===== config.mk =====
export PLATFORM = ihp-sg13g2
export DESIGN_NAME = l2_arbiter
export DESIGN_NICKNAME = d
export VERILOG_FILES = /design/src/rtl/l2_arbiter.sv
export SDC_FILE = /design/constraint.sdc
export NUM_CORES = 1
export LEC_CHECK = 0
export BUFFER_PORTS_ARGS = -buffer_cell sg13g2_buf_2
export CORE_AREA = 17 17 457 460
export CTS_CLUSTER_SIZE = 7
export DETAILED_ROUTE_END_ITERATION = 8
export DIE_AREA = 0 0 474 477
export GPL_ROUTABILITY_DRIVEN = 0
export PLACE_DENSITY_LB_ADDON = 0.08
export SYNTH_ARGS = -nofsm -noshare
export SYNTH_HDL_FRONTEND = slang
export SYNTH_SLANG_ARGS = --single-unit

===== constraint.sdc =====
create_clock -name clk -period 0.9 [get_ports clk]
set_input_delay 0.09 -clock clk [delete_from_list [all_inputs] [get_ports clk]]
set_output_delay 0.09 -clock clk [all_outputs]
set_load 0.05 [all_outputs]

===== src/rtl/l2_arbiter.sv =====
`default_nettype none
// ============================================================================
//  Module      : l2_arbiter
//  Description : Shares one L2 cache between the L1 I-cache and L1 D-cache.
//                It grants one line request at a time and latches the granted
//                address, write line and op. It drives the L2 read/write
//                strobes until l2_resp, then returns the response only to the
//                granted port. A one-cycle RELEASE state follows every
//                response.
//  Ports       : clk, rst                  clock, synchronous active-high reset
//                i_read, i_addr            I-cache read request (held to resp)
//                i_rdata, i_resp           I-cache return line / done pulse
//                d_read, d_write, d_addr,  D-cache read / writeback request
//                d_wdata                   (held to resp)
//                d_rdata, d_resp           D-cache return line / done pulse
//                l2_read, l2_write,        L2 strobes and latched request
//                l2_addr, l2_wdata
//                l2_rdata, l2_resp         L2 return line / completion
//  Options     : L2_ARB_ROUND_ROBIN_EN     alternate grants on ties. When it is
//                                          not defined, the D port wins ties.
//  Revision    : 1.0  initial release
// ============================================================================
module l2_arbiter #(
    parameter int ADDR_W = 32,
    parameter int LINE_W = 256
) (
    input  logic              clk,
    input  logic              rst,
    input  logic              i_read,
    input  logic [ADDR_W-1:0] i_addr,
    output logic [LINE_W-1:0] i_rdata,
    output logic              i_resp,
    input  logic              d_read,
    input  logic              d_write,
    input  logic [ADDR_W-1:0] d_addr,
    input  logic [LINE_W-1:0] d_wdata,
    output logic [LINE_W-1:0] d_rdata,
    output logic              d_resp,
    output logic              l2_read,
    output logic              l2_write,
    output logic [ADDR_W-1:0] l2_addr,
    output logic [LINE_W-1:0] l2_wdata,
    input  logic [LINE_W-1:0] l2_rdata,
    input  logic              l2_resp
);

    localparam logic [1:0] c_ST_IDLE    = 2'd0;
    localparam logic [1:0] c_ST_SERVE_I = 2'd1;
    localparam logic [1:0] c_ST_SERVE_D = 2'd2;
    localparam logic [1:0] c_ST_RELEASE = 2'd3;

    logic [1:0]        r_state;
    logic [1:0]        w_state_nxt;
    logic [ADDR_W-1:0] r_addr;
    logic [LINE_W-1:0] r_wdata;
    logic              r_is_write;
    logic              w_i_req;
    logic              w_d_req;
    logic              w_grant_i;
    logic              w_grant_d;

    assign w_i_req = i_read;
    assign w_d_req = d_read | d_write;

`ifdef L2_ARB_ROUND_ROBIN_EN
    localparam logic c_GRANT_I = 1'b0;
    localparam logic c_GRANT_D = 1'b1;

    logic r_last_grant;

    // On a tie, the port that lost the previous grant wins.
    assign w_grant_i = (r_state == c_ST_IDLE) && w_i_req &&
                       (!w_d_req || (r_last_grant == c_GRANT_D));

    // Reset to D so that the I port wins the first tie.
    always_ff @(posedge clk) begin
        if (rst) begin
            r_last_grant <= c_GRANT_D;
        end else if (w_grant_i) begin
            r_last_grant <= c_GRANT_I;
        end else if (w_grant_d) begin
            r_last_grant <= c_GRANT_D;
        end
    end
`else
    // Fixed priority: I is granted only when D is not requesting.
    assign w_grant_i = (r_state == c_ST_IDLE) && w_i_req && !w_d_req;
`endif

    assign w_grant_d = (r_state == c_ST_IDLE) && w_d_req && !w_grant_i;

    // State register
    always_ff @(posedge clk) begin
        if (rst) begin
            r_state <= c_ST_IDLE;
        end else begin
            r_state <= w_state_nxt;
        end
    end

    // Next state and handshake outputs
    always_comb begin
        w_state_nxt = r_state;
        l2_read     = 1'b0;
        l2_write    = 1'b0;
        i_resp      = 1'b0;
        d_resp      = 1'b0;
        case (r_state)
            c_ST_IDLE: begin
                if (w_grant_i) begin
                    w_state_nxt = c_ST_SERVE_I;
                end else if (w_grant_d) begin
                    w_state_nxt = c_ST_SERVE_D;
                end
            end
            c_ST_SERVE_I: begin
                l2_read  = ~r_is_write;
                l2_write = r_is_write;
                if (l2_resp) begin
                    i_resp      = 1'b1;
                    w_state_nxt = c_ST_RELEASE;
                end
            end
            c_ST_SERVE_D: begin
                l2_read  = ~r_is_write;
                l2_write = r_is_write;
                if (l2_resp) begin
                    d_resp      = 1'b1;
                    w_state_nxt = c_ST_RELEASE;
                end
            end
            default: begin
                // RELEASE: one quiet cycle so the L1 can drop its request.
                w_state_nxt = c_ST_IDLE;
            end
        endcase
    end

    // Request latch, loaded only on a grant. An I read leaves the write
    // line untouched.
    always_ff @(posedge clk) begin
        if (rst) begin
            r_addr     <= '0;
            r_wdata    <= '0;
            r_is_write <= 1'b0;
        end else if (w_grant_i) begin
            r_addr     <= i_addr;
            r_is_write <= 1'b0;
        end else if (w_grant_d) begin
            r_addr     <= d_addr;
            r_wdata    <= d_wdata;
            r_is_write <= d_write;   // write wins over a simultaneous read
        end
    end

    assign l2_addr  = r_addr;
    assign l2_wdata = r_wdata;
    assign i_rdata  = l2_rdata;
    assign d_rdata  = l2_rdata;

endmodule
`default_nettype wire


# Yosys cells after proc, flatten, opt, wreduce, memory -nomap -nowiden
# Cells that the tools add are included.
word_totals:
  ff_bits: 291
  latchBits: 0
  mem_bits_rw: 0
  romBits: 0
  in_bits: 582
  output_inout_bits: 804
  elab_cells: 34
  n_memories: 0
classes:
  addsub: 0
  n_mul: 0
  n_div: 0
  magnitude_cmp: 0
  eq_ne: 4
  shifts: 0
  mux: 11
  bitwise_logic: 3
  n_reduce_logical: 12
ops:
  columns: ["operator", "n"]
  rows:
  - ["$mux 32", 2]
  - ["$mux 2", 3]
  - ["$mux 1", 5]
  - ["$logic_and 1x1->1", 4]
  - ["$pmux 2 s2", 1]
  - ["$reduce_and 2->1", 2]
  - ["$reduce_or 2->1", 2]
  - ["$ne 3x3->1 const B", 1]
  - ["$eq 2x1->1 const B", 1]
  - ["$eq 2x2->1 const B", 1]
  - ["$logic_not 1->1", 2]
  - ["$logic_not 2->1", 1]
  - ["$ne 2x1->1 const B", 1]
  - ["$not 1->1", 2]
  - ["$reduce_bool 2->1", 1]
  - ["$or 1x1->1", 1]

# Depth between registers and ports, before layout
# Gate-level depths: netlist of the first run.
depth:
  depth_word: 8
  mapped_depth: 7
  mapped_depth_nobuf: 4

# Worst setup path before layout of the first run
# Ideal clock, no wire load.
synth_timing:
  kind: "reg-to-reg"
  from: "register r_state[0]"
  to: "register r_wdata[43] (netlist: l2_wdata[43])"
  setup_ns: 0.128
  arrival_ns: 0.823
  required_time_ns: 0.772
  slack_ns: -0.052
  path_stages_with_launch: 8
  path_buffers: 3
  synth_period_minus_slack_ns: 0.952
  path_cell_list: "dfrbpq_1 nor2_2 and2_2 buf_16 buf_16 buf_16 nand2_2 a21oi_2"
synth_between:
  elab_chain_len: 6
  word_cells_on_any_way: 8
  classes_between: "1 x bitwise; 7 x reduce/logical"
synth_rtl:
  columns: ["item", "line_no", "rtl"]
  rows:
  - ["start: declaration", "52", "logic [1:0] r_state;"]
  - ["start signal: assignment", "95", "r_state <= c_ST_IDLE;"]
  - ["start signal: assignment", "97", "r_state <= w_state_nxt;"]
  - ["$logic_not 2->1 (*)", "87, 90", null]
  - ["$logic_and 1x1->1 (2 in series)", "87", "assign w_grant_i = (r_state == c_ST_IDLE) && w_i_req && !w_d_req;"]
  - ["$logic_not 1->1", "90", "assign w_grant_d = (r_state == c_ST_IDLE) && w_d_req && !w_grant_i;"]
  - ["$logic_and 1x1->1", "90", null]
  - ["$reduce_and 2->1 (no source line) (*)", null, null]
  - ["end signal: assignment", "151", "r_wdata <= d_wdata;"]
  - ["end: declaration", "55", "logic [LINE_W-1:0] r_wdata;"]
# Every way passes the cells marked *; elsewhere a longest branch is shown, timed or not.
# A chain may end at the register's enable or synchronous reset.

# Final worst setup path of the first run
layout_timing:
  from: "register r_state[1]"
  to: "register r_wdata[41] (netlist: l2_wdata[41])"
# The elaborated chain is that of the path after synthesis.

==> run summary, run 1 <==
The flow ran to the end, but the final reports show violations. The checks that failed: setup timing. The H-tree generated during clock tree synthesis spans 3 levels.

In this run the worst setup path begins at r_state[1]$_SDFFE_PP0P_. The upper clock frequency limit is 875.8 MHz. The library cells used most frequently in the layout, excluding fill and tap cells, are sg13g2_buf_2 (638), sg13g2_nand2_2 (360), sg13g2_dlygate4sd3_1 (322). On the worst path, the slowest cell contributes a delay of 0.19 ns. The synthesized area per cell is 16.20 um2.

STA classifies the critical path startpoint as a register. The number of max-fanout violations in the final report came out at 0. The cell depth of the worst flop-to-flop path is 11. At the worst endpoint, the arrival time is 1.31 ns. The total power per unit cell area is 944.3 nW/um2. The netlist uses 22 different library cells. The total global-route track usage came out at 6.192%. By startpoint and endpoint, the worst setup path is classified as register to register. Yosys attributes the largest share of cell area to sg13g2_dfrbpq_1 (49%), sg13g2_buf_1 (14%), sg13g2_a21oi_2 (10%). The worst register-to-register path begins at r_state[1]$_SDFFE_PP0P_. The count of synthesis-stage warnings from yosys is 1. The number of max-capacitance violations reported came out at 0. For the pin with the worst max-slew slack, the measured transition is 0.2603 ns. The synthesized design spends more area on one cell type than any other, namely sg13g2_dfrbpq_1. For this block, the via count after detailed routing is 14150.

The initial antenna violation count is 2. The number of instances on the worst hold path is 3. Once layout is complete, the cells apart from fillers number 2739. At the worst endpoint, the required time is 1.07 ns.

The wire length of the first global-routing pass is 150700 um. After detailed routing, the average wire length per cell comes to 41.17 um. The total power consumption of the routed design is 44.18 mW.

The DRC marker count from the first detailed-route iteration is 535. The count of endpoints failing setup in the final report came out at 293. The area occupied by multi-input gates came out at 9874 um2. The aggregate global routing overflow is 0.

At the later pin of the worst-skew pair, clock insertion delay measures 0.30 ns. In the final design database the tool counted 3312 nets. The number of standard cells after synthesis came out at 1794.

Entering global routing, the biggest net connects 9 pins. The area inside the core boundary came out at 192800 um2. TritonCTS built the clock tree. The synthesized cell area came out at 29070 um2. After detailed routing, the number of vias per cell comes to 5.166. The fill cell instance count of the final layout is 13326.

The antenna diode count is 0. The area share of the largest cell type after synthesis is 49.05%. The final design instance area without fill is 46780 um2. The share of cells above drive strength 1 came out at 55.49%. The total I/O pin count is 1386.

The total clock sinks is 291. The worst setup path is captured at a register. The count of final max-slew check failures came to 0.

The first detailed-routing pass took 5 iterations. The internal reg-to-reg setup slack is -0.24 ns. The HPWL after detailed placement came out at 93360 um. Summing all placed instances gives a cell area of 34450 um2.

The CTS clock-pin slew for the worst setup and hold paths is 0.03 ns. The number of cells in the design after placement came out at 2302. The area growth from synthesis to layout came out at 60.96%.

The signal on the critical path passes through buf_2 > nor2_2 > nand2_2 > buf_8 > buf_16 > buf_8 > buf_16 > buf_16 > buf_16 > nand2_1 > a21oi_2. The detailed-route wire length is 112800 um. The number of clock buffers inserted by TritonCTS came out at 51. The cell chosen for the clock root is sg13g2_buf_16. The total number of tap cells is 0. For this configuration, the core starts out at a cell density of 15.08%.

Across the routed clock network, the largest skew measured is 0.01221 ns. Sequential cells were found to cover 49.05% of the synthesized design area. The minimum clock period after layout is 1.142 ns. The startpoint of the most critical hold path is rst.

The core occupancy in the finished layout is 24.27%. The biggest fanout along the worst timing path is 8. The count of final hold-check violations came out at 0. The area enclosed by the die boundary came out at 226100 um2. The floorplan has 116 rows.

Setup repair after global routing could not meet its margin everywhere. Measured along the y axis, the die boundary spans 477 um. The count of buffers added on input and output ports is 617.

The detailed-route DRC error count is 0. The post-route worst setup slack came out at -0.2417 ns. The most frequent standard cell in the layout excluding fill and tap cells is sg13g2_buf_2.

The largest individual stage delay along the critical path comes from the cell sg13g2_dfrbpq_2. The number of buffers between clock root and the deepest sink is 3. The worst hold path belongs to the class primary input to register. The detail route stage leaves a number of antenna-violating nets equal to 0. The die outline width is 474 um. The static power due to leakage came out at 9564 nW. The worst-case vdd ir drop came out at 14.04 mV. The most numerous cell type found on the critical path is sg13g2_buf_16. The final critical path takes up 126.9% of the cycle.

The register area is 14260 um2. The number of storage elements in the synthesis netlist is 291. The via count of the first global-routing pass came out at 16303. The worst max-slew margin expressed relative to the limit is 89.62%.
## metal layers
| metal | share of wire [%] | routed length, um | track usage, % | vias to the layer above |
|---|---|---|---|---|
| Metal1 | - | - | - | 7071 |
| Metal2 | 49 | 54760 | 13.24 | 6632 |
| Metal4 | 2.9 | 3218 | 0.7484 | 100 |
| Metal5 | 2.1 | 2364 | 0.4648 | - |
| Metal3 | 46 | 52410 | 10.54 | 347 |
## power breakdown
part | internal, mW | switching (mW)
combinational | 5.37 | 5.30
sequential | 18.9 | 0.446
clock | 9.33 | 4.80
total | 33.6 | 10.5
## final timing paths
| kind | to |
|---|---|
| worst max-delay path | l2_wdata[41]$_SDFFE_PP0P_ |
| worst min-delay path | l2_wdata[14]$_SDFFE_PP0P_ |
| worst max register to register | l2_wdata[41]$_SDFFE_PP0P_ |
| worst min register to register | l2_wdata[62]$_SDFFE_PP0P_ |
## state kept, by name, indices dropped and copies added, names as in the netlist
register and flops:
l2_wdata 256, r_state 2, l2_addr 32, r_is_write 1
## through the flow
step / hold slack, ns / setup TNS [ns] / setup slack (ns)
floorplan: 0.1889 / -7.306 / -0.03652
global placement: 0.1803 / -56.40 / -0.3288
detailed placement: 0.1803 / -62.90 / -0.6652
CTS: -0.02556 / -60.91 / -0.2797
global route: 0.01983 / -83.12 / -0.3431
finish: 0.09334 / -52.09 / -0.2417
## logic make-up (layout without fill, tap and decap cells)
| group | count (synthesis) | after routing | synth area share (%) |
|---|---|---|---|
| buffers and inverters | 616 | 1271 | 19.96 |
| other | 1 | 291 | 0.02497 |
| AOI/OAI and AO/OA | 326 | 326 | 14.12 |
| and+or+nand+nor | 559 | 559 | 16.80 |
| DFF | 291 | 291 | 49.05 |
| xor gates and xnor gates | 1 | 1 | 0.04994 |
## synth_stat cells (all sizes together)
| master | count |
|---|---|
| nor2b | 2 |
| a21oi | 290 |
| and3 | 2 |
| a22oi | 33 |
| buf | 614 |
| nand2 | 546 |
| or2 | 1 |
| and2 | 3 |
| tiehi | 1 |
| o21ai | 3 |
| nor2 | 5 |
| inv | 2 |
| xor2 | 1 |
| dfrbpq | 291 |
## layout make-up
class	count	share of cell area, %
Clock buffer	62	5.639
Inverter	2	0.02715
Multi-Input combinational cell	886	21.11
Sequential cell	291	30.48
Tie cell	291	4.514
Timing Repair Buffer	1207	38.24
## worst max-delay path: cells and delay by family (launching register included)
kind	cells	cell delay [ns]
and+or+nand+nor	3	0.21
AOI/OAI and AO/OA	1	0.05
buffers and inverters	7	0.57
DFF	1	0.19
## repair_timing
action	in CTS	in global routing
hold buffers	322	0
endpoints found under the setup margin	298	393
pin swaps	148	19
setup buffers	34	22
endpoints found under the hold margin	289	0
gates resized for setup	417	32
Power figures use the tool's default switching activity.
==> run 2: changes to the inputs <==
- CORE_AREA: 17 17 457 460 -> 17 17 461 464
- DIE_AREA: 0 0 474 477 -> 0 0 478 481
- clock period: 0.9 -> 1.3 ns (I/O delays scaled with it)
==> run summary, run 2 (synthesized netlist as in run 1, its figures left out) <==
The number of instances on the worst hold path came out at 3 (unchanged). The first-pass detailed-route iteration total came out at 6 (was 5). The cell depth of the worst flop-to-flop path is 6 (was 11). The worst clock skew is 0.008220 ns (was 0.01221 ns).

The most frequent standard cell in the layout excluding fill and tap cells is sg13g2_buf_2 (unchanged). The area inside the core boundary came out at 196200 um2 (was 192800 um2). The total Metal4 wirelength after detailed routing is 2099 um (was 3218 um). The number of max-capacitance violations reported came out at 0 (unchanged). The die outline width is 478 um (was 474 um).

The aggregate global routing overflow is 0 (unchanged). The initial antenna violation count is 0 (was 2). The number of max-fanout violations in the final report is 0 (unchanged). The register area came out at 14260 um2 (about the same).

The wire length of the first global-routing pass is 147400 um (was 150700 um). The total clock sinks was 291 (unchanged). The share of cells above drive strength 1 is 45.20% (was 55.49%). The launch instance of the worst register-to-register path is r_state[1]$_SDFFE_PP0P_ (unchanged). The count of input and output buffers came to 617 (unchanged). The number of buffers between clock root and the deepest sink is 3 (unchanged).

The detail-routed via count per cell is 5.118 (was 5.166). The via count is 13610 (was 14150). The cell chosen for the clock root is sg13g2_buf_16 (unchanged).

The Metal2 layer wirelength in the final routing is 52630 um (was 54760 um). The cell class contributing the biggest share of worst-path delay is buffers and inverters (unchanged). The post-placement setup slack came out at 0.02914 ns (was -0.6652 ns). The HPWL after detailed placement came to 92820 um (was 93360 um). The CTS tree is done (unchanged).

The count of final max-slew check failures is 0 (unchanged). The worst-case vdd ir drop is 6.793 mV (was 14.04 mV). For this run, the top clock speed supported by timing is 771.4 MHz. The area growth from synthesis to layout came to 41.15% (was 60.96%). The element type at the critical path end was a register (unchanged). The end of the worst hold path is l2_wdata[24]$_SDFFE_PP0P_ (was l2_wdata[14]$_SDFFE_PP0P_). The end of the worst register-to-register path is l2_addr[2]$_SDFFE_PP0P_ (was l2_wdata[41]$_SDFFE_PP0P_). The internal reg-to-reg setup slack is 0.10 ns (was -0.24 ns). The starting utilization of the core area is 14.82% (was 15.08%).

Most frequent cells in the layout: sg13g2_buf_2 (668), sg13g2_nand2_1 (326), sg13g2_dlygate4sd3_1 (320) (was sg13g2_buf_2 (638), sg13g2_nand2_2 (360), sg13g2_dlygate4sd3_1 (322)). The maximum number of pins on one net before global-route repair came to 9 (unchanged). The source-to-sink clock delay at the later pin of the worst-skew pair came out at 0.30 ns (about the same). The most frequent cell on the critical path was sg13g2_buf_8 (was sg13g2_buf_16). The slowest stage cell on the critical path is sg13g2_dlygate4sd3_1 (was sg13g2_dfrbpq_2). The startpoint of the most critical hold path is d_wdata[24] (was rst). The delay of the slowest critical-path stage came to 0.36 ns (was 0.19 ns). The count of final hold-check violations came out at 0 (unchanged).

The worst max-slew margin expressed relative to the limit came out at 89.61% (was 89.62%). The path class of the lowest-slack min-delay path is primary input to register (unchanged). The count of endpoints failing setup in the final report was 0 (was 293). The number of clock buffers inserted by TritonCTS came out at 51 (unchanged). The via count of the first global-routing pass is 15648 (was 16303). The flip-flop count of the largest register after layout came out at 256 (unchanged). The top layer reached by signal wires is Metal5 (unchanged).

The total Metal3 wirelength after detailed routing came out at 55680 um (was 52410 um). The fill cell instance count of the final layout is 13931 (was 13326). Cells along the critical path: dlygate4sd3_1 > buf_2 > or2_1 > and2_2 > buf_8 > buf_8 > buf_1 > a22oi_1 > a21oi_1 (was buf_2 > nor2_2 > nand2_2 > buf_8 > buf_16 > buf_8 > buf_16 > buf_16 > buf_16 > nand2_1 > a21oi_2).

The total buffers and inverters traversed by the critical path is 5 (was 7). The smallest clock period supported by the final layout is computed as 1.296 ns. The critical path class is primary input to register (was register to register). The average wire per cell in the routed design came out at 41.78 um (was 41.17 um). The CTS clock-pin slew for the worst setup and hold paths came out at 0.03 ns (about the same). The transition at the pin with the smallest max-transition slack came to 0.2606 ns (was 0.2603 ns).

The post-route worst setup slack is 0.003665 ns (was -0.2417 ns). The number of cell rows came out at 117 (was 116). The area enclosed by the die boundary is 229900 um2 (was 226100 um2). The final design instance area without fill is 41030 um2 (was 46780 um2).

The sum of negative setup slack came out at 0 ns (was -52.09 ns). The total power per unit cell area is 696.7 nW/um2 (was 944.3 nW/um2). The final-stage net count came out at 3236 (was 3312). The total I/O pin count came out at 1386 (unchanged). The antenna violation net count after detailed routing came out at 0 (unchanged). The DRC marker count from the first detailed-route iteration was 642 (was 535). The biggest fanout along the worst timing path is 8 (unchanged).

RSZ-0062 raised after global routing: yes (unchanged). The total global-route track usage is 6.034% (was 6.192%). The endpoint required time on the critical path came out at 1.47 ns (was 1.07 ns). The antenna diode count was 0 (unchanged).

The detailed-route wire length was 111100 um (was 112800 um). The period utilization is 99.72%. The vertical die dimension came to 481 um (was 477 um). The worst endpoint data arrival time came to 1.46 ns (was 1.31 ns). The detailed-route DRC error count is 0 (unchanged).

The deepest level of the CTS H-tree is 3 (unchanged). The element type at the critical path start was a primary input (was register). The post-placement cell area was 33110 um2 (was 34450 um2). The static power due to leakage came out at 9980 nW (was 9564 nW). The total number of tap cells came out at 0 (unchanged). The area occupied by multi-input gates is 9009 um2 (was 9874 um2). Outcome: complete, no violations (was finished with violations).
run 2: through the flow:
step | hold slack, ns | power [mW] | instances | utilization [%]
after floorplan | 0.2289 | 18.32 | 2084 | -
after global placement | 0.2603 | 18.38 | 2279 | 16.88
after detailed placement | 0.2603 | 18.36 | 2280 | 16.88
after CTS | 0.002174 | 29.02 | 2658 | 20.89
after global routing | 0.009431 | 29.84 | 2659 | 20.92
final | 0.06936 | 28.58 | 2659 | 20.92
run 2: cell type report:
class,instances,area share (%)
clock buffers,58,6.359
repair buffers,1131,31.76
inverters,2,0.02653
tie cells,291,5.148
flip-flops and latches,291,34.75
multi-input cells,886,21.96
run 2: repair_timing:
action                                  in CTS  in global routing
hold buffers                               320                  0
setup buffers                                0                  1
endpoints found under the setup margin       2                 56
resized for setup                            5                 10
endpoints found under the hold margin      288                  0
run 2: how the worst max path moves through the flow:
stage	slack (ns)	depth (start not counted)	startpoint	end
floorplan	0.35	7	r_state[0]$_SDFFE_PP0P_	l2_wdata[100]$_SDFFE_PP0P_
global placement	0.02	8	d_write	l2_wdata[52]$_SDFFE_PP0P_
detailed placement	0.03	8	d_write	l2_wdata[78]$_SDFFE_PP0P_
CTS	0.004	4	r_state[0]$_SDFFE_PP0P_	l2_read
global route	-0.0002	9	d_write	l2_wdata[244]$_SDFFE_PP0P_
finish	0.004	9	d_write	l2_addr[15]$_SDFFE_PP0P_
run 2: metal layers:
layer | track usage (%) | vias to the layer above
Metal4 | 0.5563 | 15
Metal5 | 0.1421 | -
Metal3 | 10.94 | 235
Metal1 | - | 6923
Metal2 | 12.65 | 6437
run 2: worst register-to-register path: stages, from the launching register on:
cell and delay [ns]:
sg13g2_dfrbpq_1 0.21, sg13g2_nor2_2 0.09, sg13g2_buf_1 0.15, sg13g2_and3_1 0.28, sg13g2_buf_2 0.18, sg13g2_nand2_1 0.07
sg13g2_a21oi_1 0.08
run 2: power breakdown:
part           internal [mW]  switching [mW]  total [mW]
sequential              13.1           0.290        13.4
clock                   6.42            3.36        9.79
combinational           2.10            3.30        5.40
==> run 3: changes to the inputs <==
- PLACE_DENSITY_LB_ADDON: 0.08 -> 0.12
==> run summary, run 3 (synthesized netlist as in run 1, its figures left out) <==
Outcome: complete, no violations (unchanged). The critical path class was register to register (was primary input to register). The cell depth of the worst setup path came to 8 (was 9). The internal reg-to-reg setup slack was 0.09 ns (was 0.10 ns). The CTS tree is done (unchanged).

The detailed-route DRC error count is 0 (unchanged). The number of max-capacitance violations reported is 0 (unchanged). The vertical die dimension is 481 um (unchanged).

The delay of the slowest critical-path stage came to 0.20 ns (was 0.36 ns). The cell class contributing the biggest share of worst-path delay is buffers and inverters (unchanged). The total buffers and inverters traversed by the critical path is 4 (was 5). The total I/O pin count came to 1386 (unchanged). Cells along the critical path: nor2_2 > buf_1 > buf_1 > and3_2 > buf_2 > buf_4 > nand2_1 > a21oi_1 (was dlygate4sd3_1 > buf_2 > or2_1 > and2_2 > buf_8 > buf_8 > buf_1 > a22oi_1 > a21oi_1).

The upper clock frequency limit came to 825.3 MHz (was 771.4 MHz). The antenna violation net count after detailed routing came out at 0 (unchanged). The area inside the core boundary came out at 196200 um2 (unchanged). The total clock sinks came out at 291 (unchanged).

The count of endpoints failing setup in the final report came out at 0 (unchanged). The combinational fraction of design power came out at 19.2% (was 18.9%). The biggest fanout along the worst timing path is 8 (unchanged). The antenna diode count is 0 (unchanged). The area growth from synthesis to layout is 42.32% (was 41.15%). The power share of the clock group is 33.9% (was 34.3%). The switching share of power is 23.95% (was 24.31%). The aggregate global routing overflow is 0 (unchanged).

The post-route worst setup slack came out at 0.08836 ns (was 0.003665 ns). The post-placement setup slack is -0.1569 ns (was 0.02914 ns). The period utilization is 93.20% (was 99.72%). The starting utilization of the core area is 14.82% (unchanged).

The initial antenna violation count is 3 (was 0). The wire length of the first global-routing pass was 140700 um (was 147400 um). The most frequent standard cell in the layout excluding fill and tap cells was sg13g2_buf_2 (unchanged).

The number of max-fanout violations in the final report came out at 0 (unchanged). The maximum number of pins on one net before global-route repair is 9 (unchanged). The number of cell rows came out at 117 (unchanged).

The static power due to leakage is 9971 nW (was 9980 nW). The total number of tap cells came out at 0 (unchanged). The area enclosed by the die boundary came out at 229900 um2 (unchanged). The total power consumption of the routed design was 28.59 mW (was 28.58 mW).

The most frequent cell on the critical path was sg13g2_buf_1 (was sg13g2_buf_8). The via count is 13623 (was 13610). The end of the worst register-to-register path is l2_addr[7]$_SDFFE_PP0P_ (was l2_addr[2]$_SDFFE_PP0P_).

The cell chosen for the clock root is sg13g2_buf_16 (unchanged). The worst clock skew came out at 0.01222 ns (was 0.008220 ns). The share of cells above drive strength 1 is 46.12% (was 45.20%). The endpoint required time on the critical path is 1.45 ns (was 1.47 ns). The deepest level of the CTS H-tree came out at 3 (unchanged).

The total power per unit cell area came out at 691.0 nW/um2 (was 696.7 nW/um2). The path class of the lowest-slack min-delay path is primary input to register (unchanged). The source-to-sink clock delay at the later pin of the worst-skew pair was 0.30 ns (about the same). The detail-routed via count per cell is 5.137 (was 5.118).

The internal power summed over all cells came out at 21.73 mW (was 21.62 mW). The element type at the critical path start is a register (was primary input). The die outline width is 478 um (unchanged). The first-pass detailed-route iteration total is 5 (was 6). The element type at the critical path end is a register (unchanged).

The count of input and output buffers is 617 (unchanged). The worst endpoint data arrival time came out at 1.37 ns (was 1.46 ns). The number of buffers between clock root and the deepest sink was 3 (unchanged). The slowest stage cell on the critical path is sg13g2_dfrbpq_2 (was sg13g2_dlygate4sd3_1).

The worst max-slew margin expressed relative to the limit came to 89.32% (was 89.61%). The sequential share of power was 46.9% (was 46.8%). The worst-case vdd ir drop is 11.13 mV (was 6.793 mV). The minimum clock period after layout was 1.212 ns (was 1.296 ns). The flip-flop count of the largest register after layout was 256 (unchanged). The average wire per cell in the routed design is 39.17 um (was 41.78 um).

The end point of the critical path is l2_addr[7]$_SDFFE_PP0P_ (was l2_addr[15]$_SDFFE_PP0P_). The number of clock buffers inserted by TritonCTS came out at 51 (unchanged). The cell depth of the worst flop-to-flop path came out at 8 (was 6). The count of final hold-check violations was 0 (unchanged).

The final-stage net count came out at 3229 (was 3236). The via count of the first global-routing pass came out at 15720 (was 15648). The detailed-route wire length is 103900 um (was 111100 um). The CTS clock-pin slew for the worst setup and hold paths is 0.03 ns (about the same).

RSZ-0062 raised after global routing: no (was yes). Most frequent cells in the layout: sg13g2_buf_2 (665), sg13g2_nand2_1 (325), sg13g2_dlygate4sd3_1 (322) (was sg13g2_buf_2 (668), sg13g2_nand2_1 (326), sg13g2_dlygate4sd3_1 (320)). The DRC marker count from the first detailed-route iteration is 638 (was 642).

The HPWL after detailed placement is 86120 um (was 92820 um). The launch instance of the worst register-to-register path is r_state[0]$_SDFFE_PP0P_ (was r_state[1]$_SDFFE_PP0P_). The timing startpoint of the critical path is r_state[0]$_SDFFE_PP0P_ (was d_write).

The total global-route track usage came out at 5.647% (was 6.034%). The count of final max-slew check failures is 0 (unchanged). The transition at the pin with the smallest max-transition slack came out at 0.2677 ns (was 0.2606 ns). The switching power came out at 6.846 mW (was 6.949 mW).
run 3: cell types whose count changed in the layout (fill, tap and decap cells not counted):
cell,change
sg13g2_dfrbpq_1,-1
sg13g2_buf_16,+2
sg13g2_buf_8,+17
sg13g2_nand2_2,+1
sg13g2_buf_2,-3
sg13g2_and2_1,+1
sg13g2_nand2_1,-1
sg13g2_dlygate4sd3_1,+2
sg13g2_and2_2,-1
sg13g2_and3_1,-1
sg13g2_and3_2,+1
sg13g2_buf_4,+3
sg13g2_buf_1,-28
sg13g2_dfrbpq_2,+1
run 3: how the worst min path moves through the flow:
stage | slack, ns | to | from | cells after the start
final | 0.12 | r_state[0]$_SDFFE_PP0P_ | d_read | 4
after CTS | 0.02 | r_state[0]$_SDFFE_PP0P_ | d_read | 4
after global placement | 0.26 | d_rdata[138] | l2_rdata[138] | 0
after detailed placement | 0.26 | d_rdata[138] | l2_rdata[138] | 0
after global routing | 0.02 | r_state[0]$_SDFFE_PP0P_ | l2_resp | 4
after floorplan | 0.23 | l2_wdata[235]$_SDFFE_PP0P_ | d_wdata[235] | 2
run 3: worst reg2reg max path, stage by stage, from the launching register on:
cell             delay, ns
sg13g2_dfrbpq_2       0.20
sg13g2_nor2_2         0.11
sg13g2_buf_1          0.09
sg13g2_buf_1          0.10
sg13g2_and3_2         0.18
sg13g2_buf_2          0.12
sg13g2_buf_4          0.12
sg13g2_nand2_1        0.06
sg13g2_a21oi_1        0.09
run 3: final cells by class:
type,count,area [um2]
clock buffers,58,2609
fillers,13885,154800
inverters,2,10.89
multi-input cells,886,9010
flip-flops and latches,291,14260
tie cells,291,2112
repair buffers,1124,13370
run 3: power by group through the flow:
stage,combinational [mW],clock [mW],sequential [mW]
floorplan,3.73,0,14.6
global placement,4.94,0,13.5
detailed placement,4.92,0,13.5
CTS,5.56,9.97,13.4
global route,5.91,10.4,13.5
finish,5.48,9.70,13.4
run 3: what timing repair did:
item | 4_1_cts | 5_1_grt
pin swaps | 0 | 3
setup buffers | 0 | 4
endpoints found under the hold margin | 289 | 0
gates cloned | 0 | 0
hold buffers | 322 | 0
resized for setup | 4 | 20
endpoints found under the setup margin | 42 | 65
run 3: per-layer routing:
layer	track usage (%)	vias up	routed length [um]
Metal5	0.04540	-	286
Metal4	0.3841	12	1781
Metal3	9.660	265	48220
Metal2	12.81	6442	53600
Metal1	-	6904	-
run 3: per-stage QoR:
stage               hold slack [ns]  TNS [ns]  cell area (um2)  util (%)  instances
floorplan                    0.2289         0            31170         -       2084
detailed placement           0.2603    -3.119            33390     17.02       2268
CTS                         0.01838         0            41260     21.04       2648
global placement             0.2603         0            33360     17.01       2264
finish                       0.1193         0            41370     21.09       2652
global route                0.01596         0            41370     21.09       2652
